<file path="config.mk">
export PLATFORM = asap7
export DESIGN_NAME = if_fetch_unit
export DESIGN_NICKNAME = d
export VERILOG_FILES = /design/src/rtl/if_fetch_unit.sv
export SDC_FILE = /design/constraint.sdc
export NUM_CORES = 1
export LEC_CHECK = 0
export CORE_UTILIZATION = 47
export CORNER = TC
export CTS_BUF_LIST = BUFx8_ASAP7_75t_R
export DETAILED_ROUTE_END_ITERATION = 7
export DONT_BUFFER_PORTS = 1
export HOLD_SLACK_MARGIN = 5.0
export PLACE_DENSITY = 0.61
export RECOVER_POWER = 50
export SLEW_MARGIN = 20
export SYNTH_ARGS = -nofsm -noshare
export SYNTH_HDL_FRONTEND = slang
export SYNTH_SLANG_ARGS = --single-unit
</file>
<file path="constraint.sdc">
# times in ps, capacitances in fF
create_clock -name clk -period 440 [get_ports clk]
set_input_delay 44 -clock clk [delete_from_list [all_inputs] [get_ports clk]]
set_output_delay 44 -clock clk [all_outputs]
set_load 3 [all_outputs]
</file>
<file path="src/rtl/if_fetch_unit.sv">
// if_fetch_unit: PC register, req/ack instruction fetch and IF/ID register with stall, redirect flush and in-flight discard
module if_fetch_unit #(
    parameter int                  bitwidth = 32,
    parameter logic [bitwidth-1:0] RESET_PC = '0
) (
    input  logic                clk,
    input  logic                rst_n,
    input  logic [bitwidth-1:0] next_pc,
    input  logic                redirect,
    input  logic                stall,
    output logic [bitwidth-1:0] pc_plus4,
    output logic                imem_req,
    output logic [bitwidth-1:0] imem_addr,
    input  logic                imem_ack,
    input  logic [bitwidth-1:0] imem_rdata,
    output logic [bitwidth-1:0] pc_out,
    output logic [bitwidth-1:0] instr_out,
    output logic                valid_out
);
    typedef enum logic [1:0] {IDLE, REQ, DROP, HOLD} state_t;
    state_t              state_q, state_d;
    logic [bitwidth-1:0] pc_q, pc_d, fa_q, fa_d;
    logic [bitwidth-1:0] pc_out_q, pc_out_d, instr_q, instr_d;
    logic [bitwidth-1:0] buf_pc_q, buf_pc_d, buf_instr_q, buf_instr_d;
    logic                valid_q, valid_d;

    assign pc_plus4  = pc_q + bitwidth'(4);
    assign imem_req  = (state_q == REQ) || (state_q == DROP);
    assign imem_addr = fa_q;
    assign pc_out    = pc_out_q;
    assign instr_out = instr_q;
    assign valid_out = valid_q;

    always_comb begin
        state_d     = state_q;
        pc_d        = pc_q;
        fa_d        = fa_q;
        pc_out_d    = pc_out_q;
        instr_d     = instr_q;
        valid_d     = valid_q;
        buf_pc_d    = buf_pc_q;
        buf_instr_d = buf_instr_q;
        case (state_q)
            IDLE: state_d = REQ;
            REQ: begin
                if (redirect) begin
                    pc_d    = next_pc;
                    valid_d = 1'b0;
                    if (imem_ack) fa_d = next_pc;
                    else state_d = DROP;
                end else if (imem_ack) begin
                    pc_d = next_pc;
                    fa_d = next_pc;
                    if (stall) begin
                        buf_pc_d    = pc_q;
                        buf_instr_d = imem_rdata;
                        state_d     = HOLD;
                    end else begin
                        pc_out_d = pc_q;
                        instr_d  = imem_rdata;
                        valid_d  = 1'b1;
                    end
                end else if (!stall) begin
                    valid_d = 1'b0;
                end
            end
            DROP: begin
                // the stale response is consumed here; refetch from the latest pc
                if (redirect) pc_d = next_pc;
                if (imem_ack) begin
                    fa_d    = redirect ? next_pc : pc_q;
                    state_d = REQ;
                end
                if (redirect || !stall) valid_d = 1'b0;
            end
            HOLD: begin
                if (redirect) begin
                    pc_d    = next_pc;
                    fa_d    = next_pc;
                    valid_d = 1'b0;
                    state_d = REQ;
                end else if (!stall) begin
                    pc_out_d = buf_pc_q;
                    instr_d  = buf_instr_q;
                    valid_d  = 1'b1;
                    state_d  = REQ;
                end
            end
            default: state_d = IDLE;
        endcase
    end

    always_ff @(posedge clk) begin
        if (!rst_n) begin
            state_q     <= IDLE;
            pc_q        <= RESET_PC;
            fa_q        <= RESET_PC;
            pc_out_q    <= '0;
            instr_q     <= '0;
            valid_q     <= 1'b0;
            buf_pc_q    <= '0;
            buf_instr_q <= '0;
        end else begin
            state_q     <= state_d;
            pc_q        <= pc_d;
            fa_q        <= fa_d;
            pc_out_q    <= pc_out_d;
            instr_q     <= instr_d;
            valid_q     <= valid_d;
            buf_pc_q    <= buf_pc_d;
            buf_instr_q <= buf_instr_d;
        end
    end
endmodule

</file>
==> flow_summary.json, run 1 <==
{
  "htreeDepth": 4,
  "path_class": "reg -> out",
  "cp-end-kind": "output pin",
  "ys_seq_area_share_pct": 39.9,
  "fin_crit_sh_pct": 92.2,
  "clock-skew-final_ps": 6.09,
  "cts-buffers-inserted": 17,
  "cpPeakStageDelay_ps": 74,
  "hold_path.class": "in -> reg",
  "multiInputGateArea_sq_um": 70.4,
  "cellLeakagePower_nw": 128,
  "hold_depth": 1,
  "clockBufferDepth": 2,
  "numClockSinks": 195,
  "dp.final_hpwl_microns": 1960,
  "grt_pass1_vias": 8612,
  "die_x_microns": 19.4,
  "syn_inst": 1138,
  "cpMostUsedCell": "OR4x1",
  "yosysTopAreaCellShare_pct": 39.9,
  "cp_cell_sequence": "OR4x1 -> OR3x2 -> OR4x1 -> XNOR2x1",
  "hold-path-endpoint": "buf_instr_q[16]$_SDFFE_PN0P_",
  "ys_ff_latch": 195,
  "finalWorstSetupSlack_ps": 34.3,
  "place.port_buffers": 0,
  "reg2reg_from": "state_q[1]$_SDFFE_PN0P_",
  "maxCapViolCount": 0,
  "drc": 0,
  "maxSlewViolCount": 0,
  "clk_pin_slew_ps": 21,
  "fin_nets": 1240,
  "power_density_nw_per_um2": 7460,
  "grt-ovfl-total": 0,
  "start_util_pct": 47.5,
  "cts.root.buffer_cell": "BUFx8",
  "setup_viol": 0,
  "first_pass_iters": 3,
  "place.gp.congestion": 0.539,
  "layout_min_cycle_time_ps": 406,
  "fillers": 1601,
  "critPathArrivalTime_ps": 362,
  "drive_gt1_share_pct": 34.3,
  "yosysMostFrequentCell": "DFFHQNx1",
  "worstMarginPinSlew_ps": 177,
  "status": "completed",
  "cts_resized": 0,
  "areaGrowthSynthToFinish_pct": 6.49,
  "hold_buffers": 76,
  "netlist_top_cells_count": "195 x DFFHQNx1, 168 x INVx1, 162 x OA211x2",
  "place_ws_ps": 107,
  "ant_nets": 0,
  "die_h_microns": 19.4,
  "reg2reg_to": "pc_out[5]$_SDFFE_PN0P_",
  "syn_area_per_cell_sq_um": 0.125,
  "synth_ff_type": "DFFHQNx1",
  "dieArea_sq_um": 377,
  "clk_latency_ps": 66,
  "rsz0062_at_grt": "false",
  "cts_tree": "built",
  "rrSetupSlack_ps": 36,
  "vias": 9714,
  "finalHoldViolations": 0,
  "grt_max_degree": 150,
  "fmax_mhz": 2460,
  "n_antenna_cell": 0,
  "synth.area.top_cells": "DFFHQNx1 40%, OA211x2 13%, NAND2x1 9.9%",
  "rr_worst_depth": 4,
  "core-area_sq_um": 300,
  "cp-startpoint": "pc_q[3]$_SDFFE_PN0P_",
  "seqCellArea_sq_um": 56.9,
  "drtIter0Drc": 204,
  "yosysTopAreaCell": "DFFHQNx1",
  "critPathSlowestCell": "DFFHQNx1",
  "viasPerCell": 7.42,
  "postCtsSetupRepairBufs": 0,
  "ir_worst_vdd_mv": 2.61,
  "hold_start": "rst_n",
  "cp_max_fo": 15,
  "required_ps": 396,
  "wl_per_cell_microns": 2.28,
  "synth-async-reset-ratio_pct": 0,
  "ios": 199,
  "relSlewSlack_pct": 44.7,
  "routed_wl_microns": 2980,
  "grt_pass1_wl_microns": 4610,
  "syn-num-nets": 1207,
  "tns_ps": 0,
  "critPathLaunchType": "flip-flop",
  "synth_cell_types": 24,
  "track_usage_pct": 9.37,
  "yosysWarnings": 1,
  "core.rowCount": 64,
  "syn_area_sq_um": 142
}
## layer usage
layer	vias to the layer above	wire length [microns]	track usage, %
M7	-	0	0
M6	0	0	0
M5	0	94	2.42
M4	116	295	3.78
M3	515	1280	16.0
M2	5216	1310	23.9
M1	3867	-	-
## flip-flops by register name (all words and copies together), names as in the netlist
signal       flops
buf_instr_q     32
buf_pc_q        32
imem_addr       32
instr_out       32
pc_out          32
pc_q            32
state_q          2
valid_out        1
## cells in the final DEF, fill, tap and decap left out, types with 9 or more instances in the layout
cell,n
XNOR2x1,9
XNOR2x2,11
OA21x2,75
BUFx3,13
INVx1,168
OR4x1,47
NAND2x1,161
BUFx8,17
DFFHQNx1,195
OR3x1,13
AO21x1,69
BUFx2,96
AOI211x1,32
NOR2x1,69
OA211x2,162
## logic make-up (layout without fill, tap and decap cells)
kind of cell | after synthesis | after routing | share of synthesized area (%)
AOI/OAI and AO/OA | 343 | 343 | 27.2
xor gates and xnor gates | 22 | 22 | 2.57
and+or+nand+nor | 309 | 309 | 19.6
buffers and inverters | 269 | 312 | 10.6
DFF | 195 | 195 | 39.9
## power breakdown
group          leakage [nW]  switching, mW  internal (mW)  total, mW
combinational          79.7          0.105         0.0901      0.196
sequential             43.4         0.0307          0.565      0.596
clock                  5.28          0.194          0.145      0.339
total                   128          0.330          0.801       1.13
## metrics by stage
stage / power [mW] / std cells / utilization, % / hold slack [ps] / instance area, sq um
2_1_floorplan: 0.788 / 1138 / - / 54.9 / 142
3_3_place_gp: 0.797 / 1189 / 47.1 / 56.1 / 141
3_5_place_dp: 0.797 / 1189 / 47.1 / 56.2 / 141
4_1_cts: 1.14 / 1294 / 50.3 / 5.18 / 151
5_1_grt: 1.16 / 1309 / 50.6 / 5.09 / 152
6_report: 1.13 / 1309 / 50.6 / 8.28 / 152
## critical path: cells and delay by family (launching register included)
family,cells,cell delay [ps]
DFF,1,74
xor gates and xnor gates,1,32
and+or+nand+nor,3,184
## how the worst max path moves through the flow
stage / to / slack (ps) / cells after the start
3_3_place_gp: buf_instr_q[29]$_SDFFE_PN0P_ / 108 / 5
4_1_cts: pc_plus4[23] / 34 / 4
6_report: pc_plus4[23] / 34 / 4
3_5_place_dp: buf_instr_q[27]$_SDFFE_PN0P_ / 107 / 5
2_1_floorplan: pc_plus4[25] / 125 / 5
5_1_grt: pc_out[9]$_SDFFE_PN0P_ / 18 / 4
## area by class of cell
| type | instances | area share [%] |
|---|---|---|
| tap | 128 | 2.46 |
| clock buffer | 17 | 1.96 |
| multi-input combinational | 674 | 46.4 |
| inverter | 168 | 4.85 |
| timing repair buffer | 115 | 5.98 |
| clock inverter | 12 | 0.837 |
| sequential | 195 | 37.5 |
(Power assumes the default switching activity.)
==> run 2, diff against run 1 <==
--- a/config.mk
+++ b/config.mk
@@ -5,6 +5,7 @@
 export SDC_FILE = /design/constraint.sdc
 export NUM_CORES = 1
 export LEC_CHECK = 0
+export CORE_MARGIN = 1.5
 export CORE_UTILIZATION = 47
 export CORNER = TC
 export CTS_BUF_LIST = BUFx8_ASAP7_75t_R
==> run 2 against run 1 <==
Net effect: combinational power about the same; sequential cell count unchanged; setup slack got worse by 0.63 ps; power increased by 3.1%; fmax fell by 0.15%; core utilization is 0.30 points higher; non-clock buffer count up 7; largest cell class unchanged; largest power group unchanged; highest routed layer unchanged.
==> flow_summary.json, run 2 (synthesized netlist as in run 1, its figures left out) <==
{
  "status": "completed",
  "core-area_sq_um": 300,
  "dp.final_hpwl_microns": 1980,
  "place.gp.congestion": 0.541,
  "n_antenna_cell": 0,
  "cp-startpoint": "pc_q[3]$_SDFFE_PN0P_",
  "postCtsSetupRepairBufs": 0,
  "reg2reg_to": "pc_q[4]$_SDFFE_PN0P_",
  "first_pass_iters": 4,
  "track_usage_pct": 8.65,
  "clk_latency_ps": 66,
  "ir_worst_vdd_mv": 2.44,
  "critPathSlowestCell": "DFFHQNx1",
  "cellLeakagePower_nw": 128,
  "vias": 9788,
  "fin_crit_sh_pct": 92.4,
  "cp_cell_sequence": "OR4x1 -> OR3x2 -> OR4x1 -> XNOR2x1",
  "tns_ps": 0,
  "maxSlewViolCount": 0,
  "hold_start": "imem_rdata[21]",
  "design_area_sq_um": 153,
  "power_density_nw_per_um2": 7620,
  "fin_nets": 1247,
  "grt-ovfl-total": 0,
  "viasPerCell": 7.42,
  "fmax_mhz": 2460,
  "clockBufferDepth": 2,
  "seqCellArea_sq_um": 56.9,
  "ant_nets": 0,
  "clk_pin_slew_ps": 22,
  "wl_per_cell_microns": 2.32,
  "areaGrowthSynthToFinish_pct": 7.45,
  "final_cell_mix": "195 x DFFHQNx1, 168 x INVx1, 162 x OA211x2",
  "finish.utilization_pct": 50.9,
  "place_area_sq_um": 140,
  "setup_viol": 0,
  "ios": 199,
  "layout_commonest_cell": "DFFHQNx1",
  "htreeDepth": 4,
  "drc": 0,
  "clock-skew-final_ps": 5.50,
  "rrSetupSlack_ps": 47,
  "holdWs_ps": 9.65,
  "power_mw": 1.17,
  "maxCapViolCount": 0,
  "cts.root.buffer_cell": "BUFx8",
  "cp_max_fo": 15,
  "relSlewSlack_pct": 36.3,
  "cpPeakStageDelay_ps": 73,
  "grt_max_degree": 160,
  "cp-end-kind": "output pin",
  "cpMostUsedCell": "OR4x1",
  "grt_pass1_wl_microns": 4620,
  "hold-path-endpoint": "instr_out[21]$_SDFFE_PN0P_",
  "multiInputGateArea_sq_um": 70.4,
  "dieArea_sq_um": 416,
  "place.port_buffers": 0,
  "drive_gt1_share_pct": 34.9,
  "finalHoldViolations": 0,
  "start_util_pct": 47.4,
  "worstMarginPinSlew_ps": 204,
  "core.rowCount": 64,
  "routed_wl_microns": 3060,
  "cts-buffers-inserted": 17,
  "rsz0062_at_grt": "false",
  "die_x_microns": 20.4,
  "layout_min_cycle_time_ps": 406,
  "critPathArrivalTime_ps": 362,
  "cts_tree": "built",
  "required_ps": 396,
  "reg2reg_from": "state_q[1]$_SDFFE_PN0P_",
  "die_h_microns": 20.4,
  "hold_depth": 2,
  "path_class": "reg -> out",
  "critPathLaunchType": "flip-flop",
  "grt_pass1_vias": 8485,
  "drtIter0Drc": 316,
  "rr_worst_depth": 6,
  "hold_path.class": "in -> reg",
  "fillers": 1539,
  "numClockSinks": 195
}
run 2: layer usage:
layer	share of wire, %	global-route usage [%]	routed length, microns	vias to the layer above
M7	0	0	0	-
M6	0	0	0	0
M5	3.1	1.83	96	0
M4	9.4	3.70	289	108
M3	43	15.2	1330	485
M2	44	21.8	1340	5309
M1	-	-	-	3886
run 2: cell type report:
type / count / area share (%)
multi-input cells: 674 / 46.0
repair buffers: 122 / 6.14
clock buffers: 20 / 2.29
flip-flops and latches: 195 / 37.2
inverters: 168 / 4.80
well taps: 128 / 2.44
clock inverters: 12 / 1.16
run 2: what timing repair did:
action,4_1_cts,5_1_grt
hold endpoints to repair,102,44
hold buffers,70,35
resized for setup,0,0
run 2: how the worst max path moves through the flow:
| stage | cells after the start | endpoint | slack (ps) |
|---|---|---|---|
| 2_1_floorplan | 5 | pc_plus4[25] | 125 |
| 6_report | 4 | pc_plus4[23] | 34 |
| 3_3_place_gp | 4 | pc_plus4[23] | 114 |
| 4_1_cts | 4 | pc_plus4[23] | 34 |
| 5_1_grt | 4 | pc_plus4[23] | 20 |
| 3_5_place_dp | 4 | pc_plus4[23] | 109 |
run 2: per-stage QoR:
stage / worst slack, ps / std cells
6_report: 33.6 / 1319
5_1_grt: 20.2 / 1319
4_1_cts: 33.8 / 1284
3_5_place_dp: 109 / 1182
3_3_place_gp: 114 / 1182
2_1_floorplan: 125 / 1138
run 2: worst max-delay path: cells and delay by family, from the launching register on:
kind	cells	cell delay [ps]
and+or+nand+nor	3	185
DFF	1	73
xor gates and xnor gates	1	33
run 2: where the power goes:
group	internal [mW]	total (mW)	leakage (nW)	switching, mW
combinational	0.0918	0.199	78.9	0.107
clock	0.170	0.371	6.17	0.202
sequential	0.565	0.595	43.4	0.0300
==> run 3, diff against run 2 <==
--- a/config.mk
+++ b/config.mk
@@ -11,6 +11,7 @@
 export CTS_BUF_LIST = BUFx8_ASAP7_75t_R
 export DETAILED_ROUTE_END_ITERATION = 7
 export DONT_BUFFER_PORTS = 1
+export GPL_TIMING_DRIVEN = 0
 export HOLD_SLACK_MARGIN = 5.0
 export PLACE_DENSITY = 0.61
 export RECOVER_POWER = 50
==> run 3 against run 2 <==
Net effect: final cell count grew 3.8%; power fell by 1.8%; clock skew down 0.30 ps; non-clock buffer count increased by 53; critical path depth is 1 higher; global-route usage up 0.87 points; via count increased by 1.7%; largest power group unchanged; die area is the same; largest cell class unchanged.
==> flow_summary.json, run 3 (synthesized netlist as in run 1, its figures left out) <==
{
  "status": "completed",
  "routed_wl_microns": 3330,
  "cellLeakagePower_nw": 134,
  "maxCapViolCount": 0,
  "cts-buffers-inserted": 17,
  "grt_pass1_vias": 9044,
  "cts_resized": 0,
  "finish.utilization_pct": 51.8,
  "layout_commonest_cell": "DFFHQNx1",
  "core.rowCount": 64,
  "rsz0062_at_grt": "false",
  "cts.root.buffer_cell": "BUFx8",
  "relSlewSlack_pct": 68.8,
  "viasPerCell": 7.27,
  "hold_path.class": "in -> reg",
  "design_area_sq_um": 156,
  "grt-ovfl-total": 0,
  "drc": 0,
  "clk_latency_ps": 66,
  "fin_crit_sh_pct": 96.3,
  "htreeDepth": 4,
  "ios": 199,
  "areaGrowthSynthToFinish_pct": 9.35,
  "holdWs_ps": 8.62,
  "hold_buffers": 66,
  "die_x_microns": 20.4,
  "numClockSinks": 195,
  "wl_per_cell_microns": 2.43,
  "dieArea_sq_um": 416,
  "place.gp.congestion": 0.544,
  "cts_tree": "built",
  "drtIter0Drc": 229,
  "cp_max_fo": 10,
  "vias": 9959,
  "cp-end-kind": "output pin",
  "path_class": "reg -> out",
  "dp.final_hpwl_microns": 2480,
  "fin_cells": 1369,
  "postCtsSetupRepairBufs": 0,
  "worstMarginPinSlew_ps": 99.7,
  "tns_ps": 0,
  "placed_cells": 1266,
  "grt_max_degree": 17,
  "fillers": 1718,
  "start_util_pct": 47.4,
  "drive_gt1_share_pct": 37.4,
  "finalHoldViolations": 0,
  "ir_worst_vdd_mv": 2.22,
  "final_cell_mix": "195 x DFFHQNx1, 169 x INVx1, 162 x OA211x2",
  "n_antenna_cell": 0,
  "core-area_sq_um": 300,
  "track_usage_pct": 9.51,
  "critPathLaunchType": "flip-flop",
  "place_ws_ps": 88.7,
  "clk_pin_slew_ps": 22,
  "critPathArrivalTime_ps": 380,
  "fmax_mhz": 2360,
  "clock-skew-final_ps": 5.19,
  "maxSlewViolCount": 0,
  "ant_nets": 0,
  "power_density_nw_per_um2": 7350,
  "clockBufferDepth": 2,
  "setup_viol": 0,
  "fin_nets": 1300,
  "first_pass_iters": 3,
  "power_mw": 1.14,
  "die_h_microns": 20.4,
  "place_area_sq_um": 146,
  "layout_min_cycle_time_ps": 424,
  "rr_worst_depth": 6,
  "grt_pass1_wl_microns": 4990,
  "finalWorstSetupSlack_ps": 16.2,
  "required_ps": 396,
  "hold_depth": 2,
  "place.port_buffers": 0
}
-- run 3: changes by cell type in the layout (fill, tap and decap cells not counted), moves of 2 or more --
cell | previous run | this run
INVx4 | 0 | 2
CKINVDCx5p33 | 3 | 1
BUFx8 | 20 | 17
BUFx3 | 5 | 16
INVx3 | 5 | 3
BUFx6f | 4 | 2
BUFx2 | 112 | 157
-- run 3: worst paths after layout --
path                                                 from  slack, ps                           end
worst min-delay path                       imem_rdata[17]          9  buf_instr_q[17]$_SDFFE_PN0P_
worst max-delay path                 pc_q[2]$_SDFFE_PN0P_         16                  pc_plus4[29]
worst min register to register  imem_addr[5]$_SDFFE_PN0P_         68     imem_addr[5]$_SDFFE_PN0P_
worst max register to register    state_q[1]$_SDFFE_PN0P_        149      buf_pc_q[2]$_SDFFE_PN0P_
-- run 3: cell type report --
| type | instances | area (sq um) | share of cell area [%] |
|---|---|---|---|
| Inverter | 168 | 7.35 | 4.72 |
| Multi-Input combinational cell | 674 | 70.4 | 45.2 |
| Buffer | 101 | 7.74 | 4.97 |
| Clock buffer | 17 | 2.97 | 1.91 |
| Sequential cell | 195 | 56.9 | 36.5 |
| Timing Repair Buffer | 74 | 5.39 | 3.46 |
| Clock inverter | 12 | 1.27 | 0.815 |
| Tap cell | 128 | 3.73 | 2.40 |
-- run 3: layer usage --
metal	vias to the layer above	global-route usage, %	wire (microns)
M3	493	18.3	1520
M2	5358	22.1	1370
M6	0	0	0
M7	-	0	0
M1	3986	-	-
M4	122	4.16	338
M5	0	2.02	101
-- run 3: power by group --
| group | switching (mW) | internal (mW) |
|---|---|---|
| clock | 0.194 | 0.145 |
| sequential | 0.0285 | 0.565 |
| combinational | 0.117 | 0.0948 |
| total | 0.339 | 0.805 |
-- run 3: critical path: stages, from the launching register on --
cell	delay (ps)
DFFHQNx1	90
OR4x1	70
OR3x2	54
BUFx6f	29
OR3x1	35
XNOR2x1	31
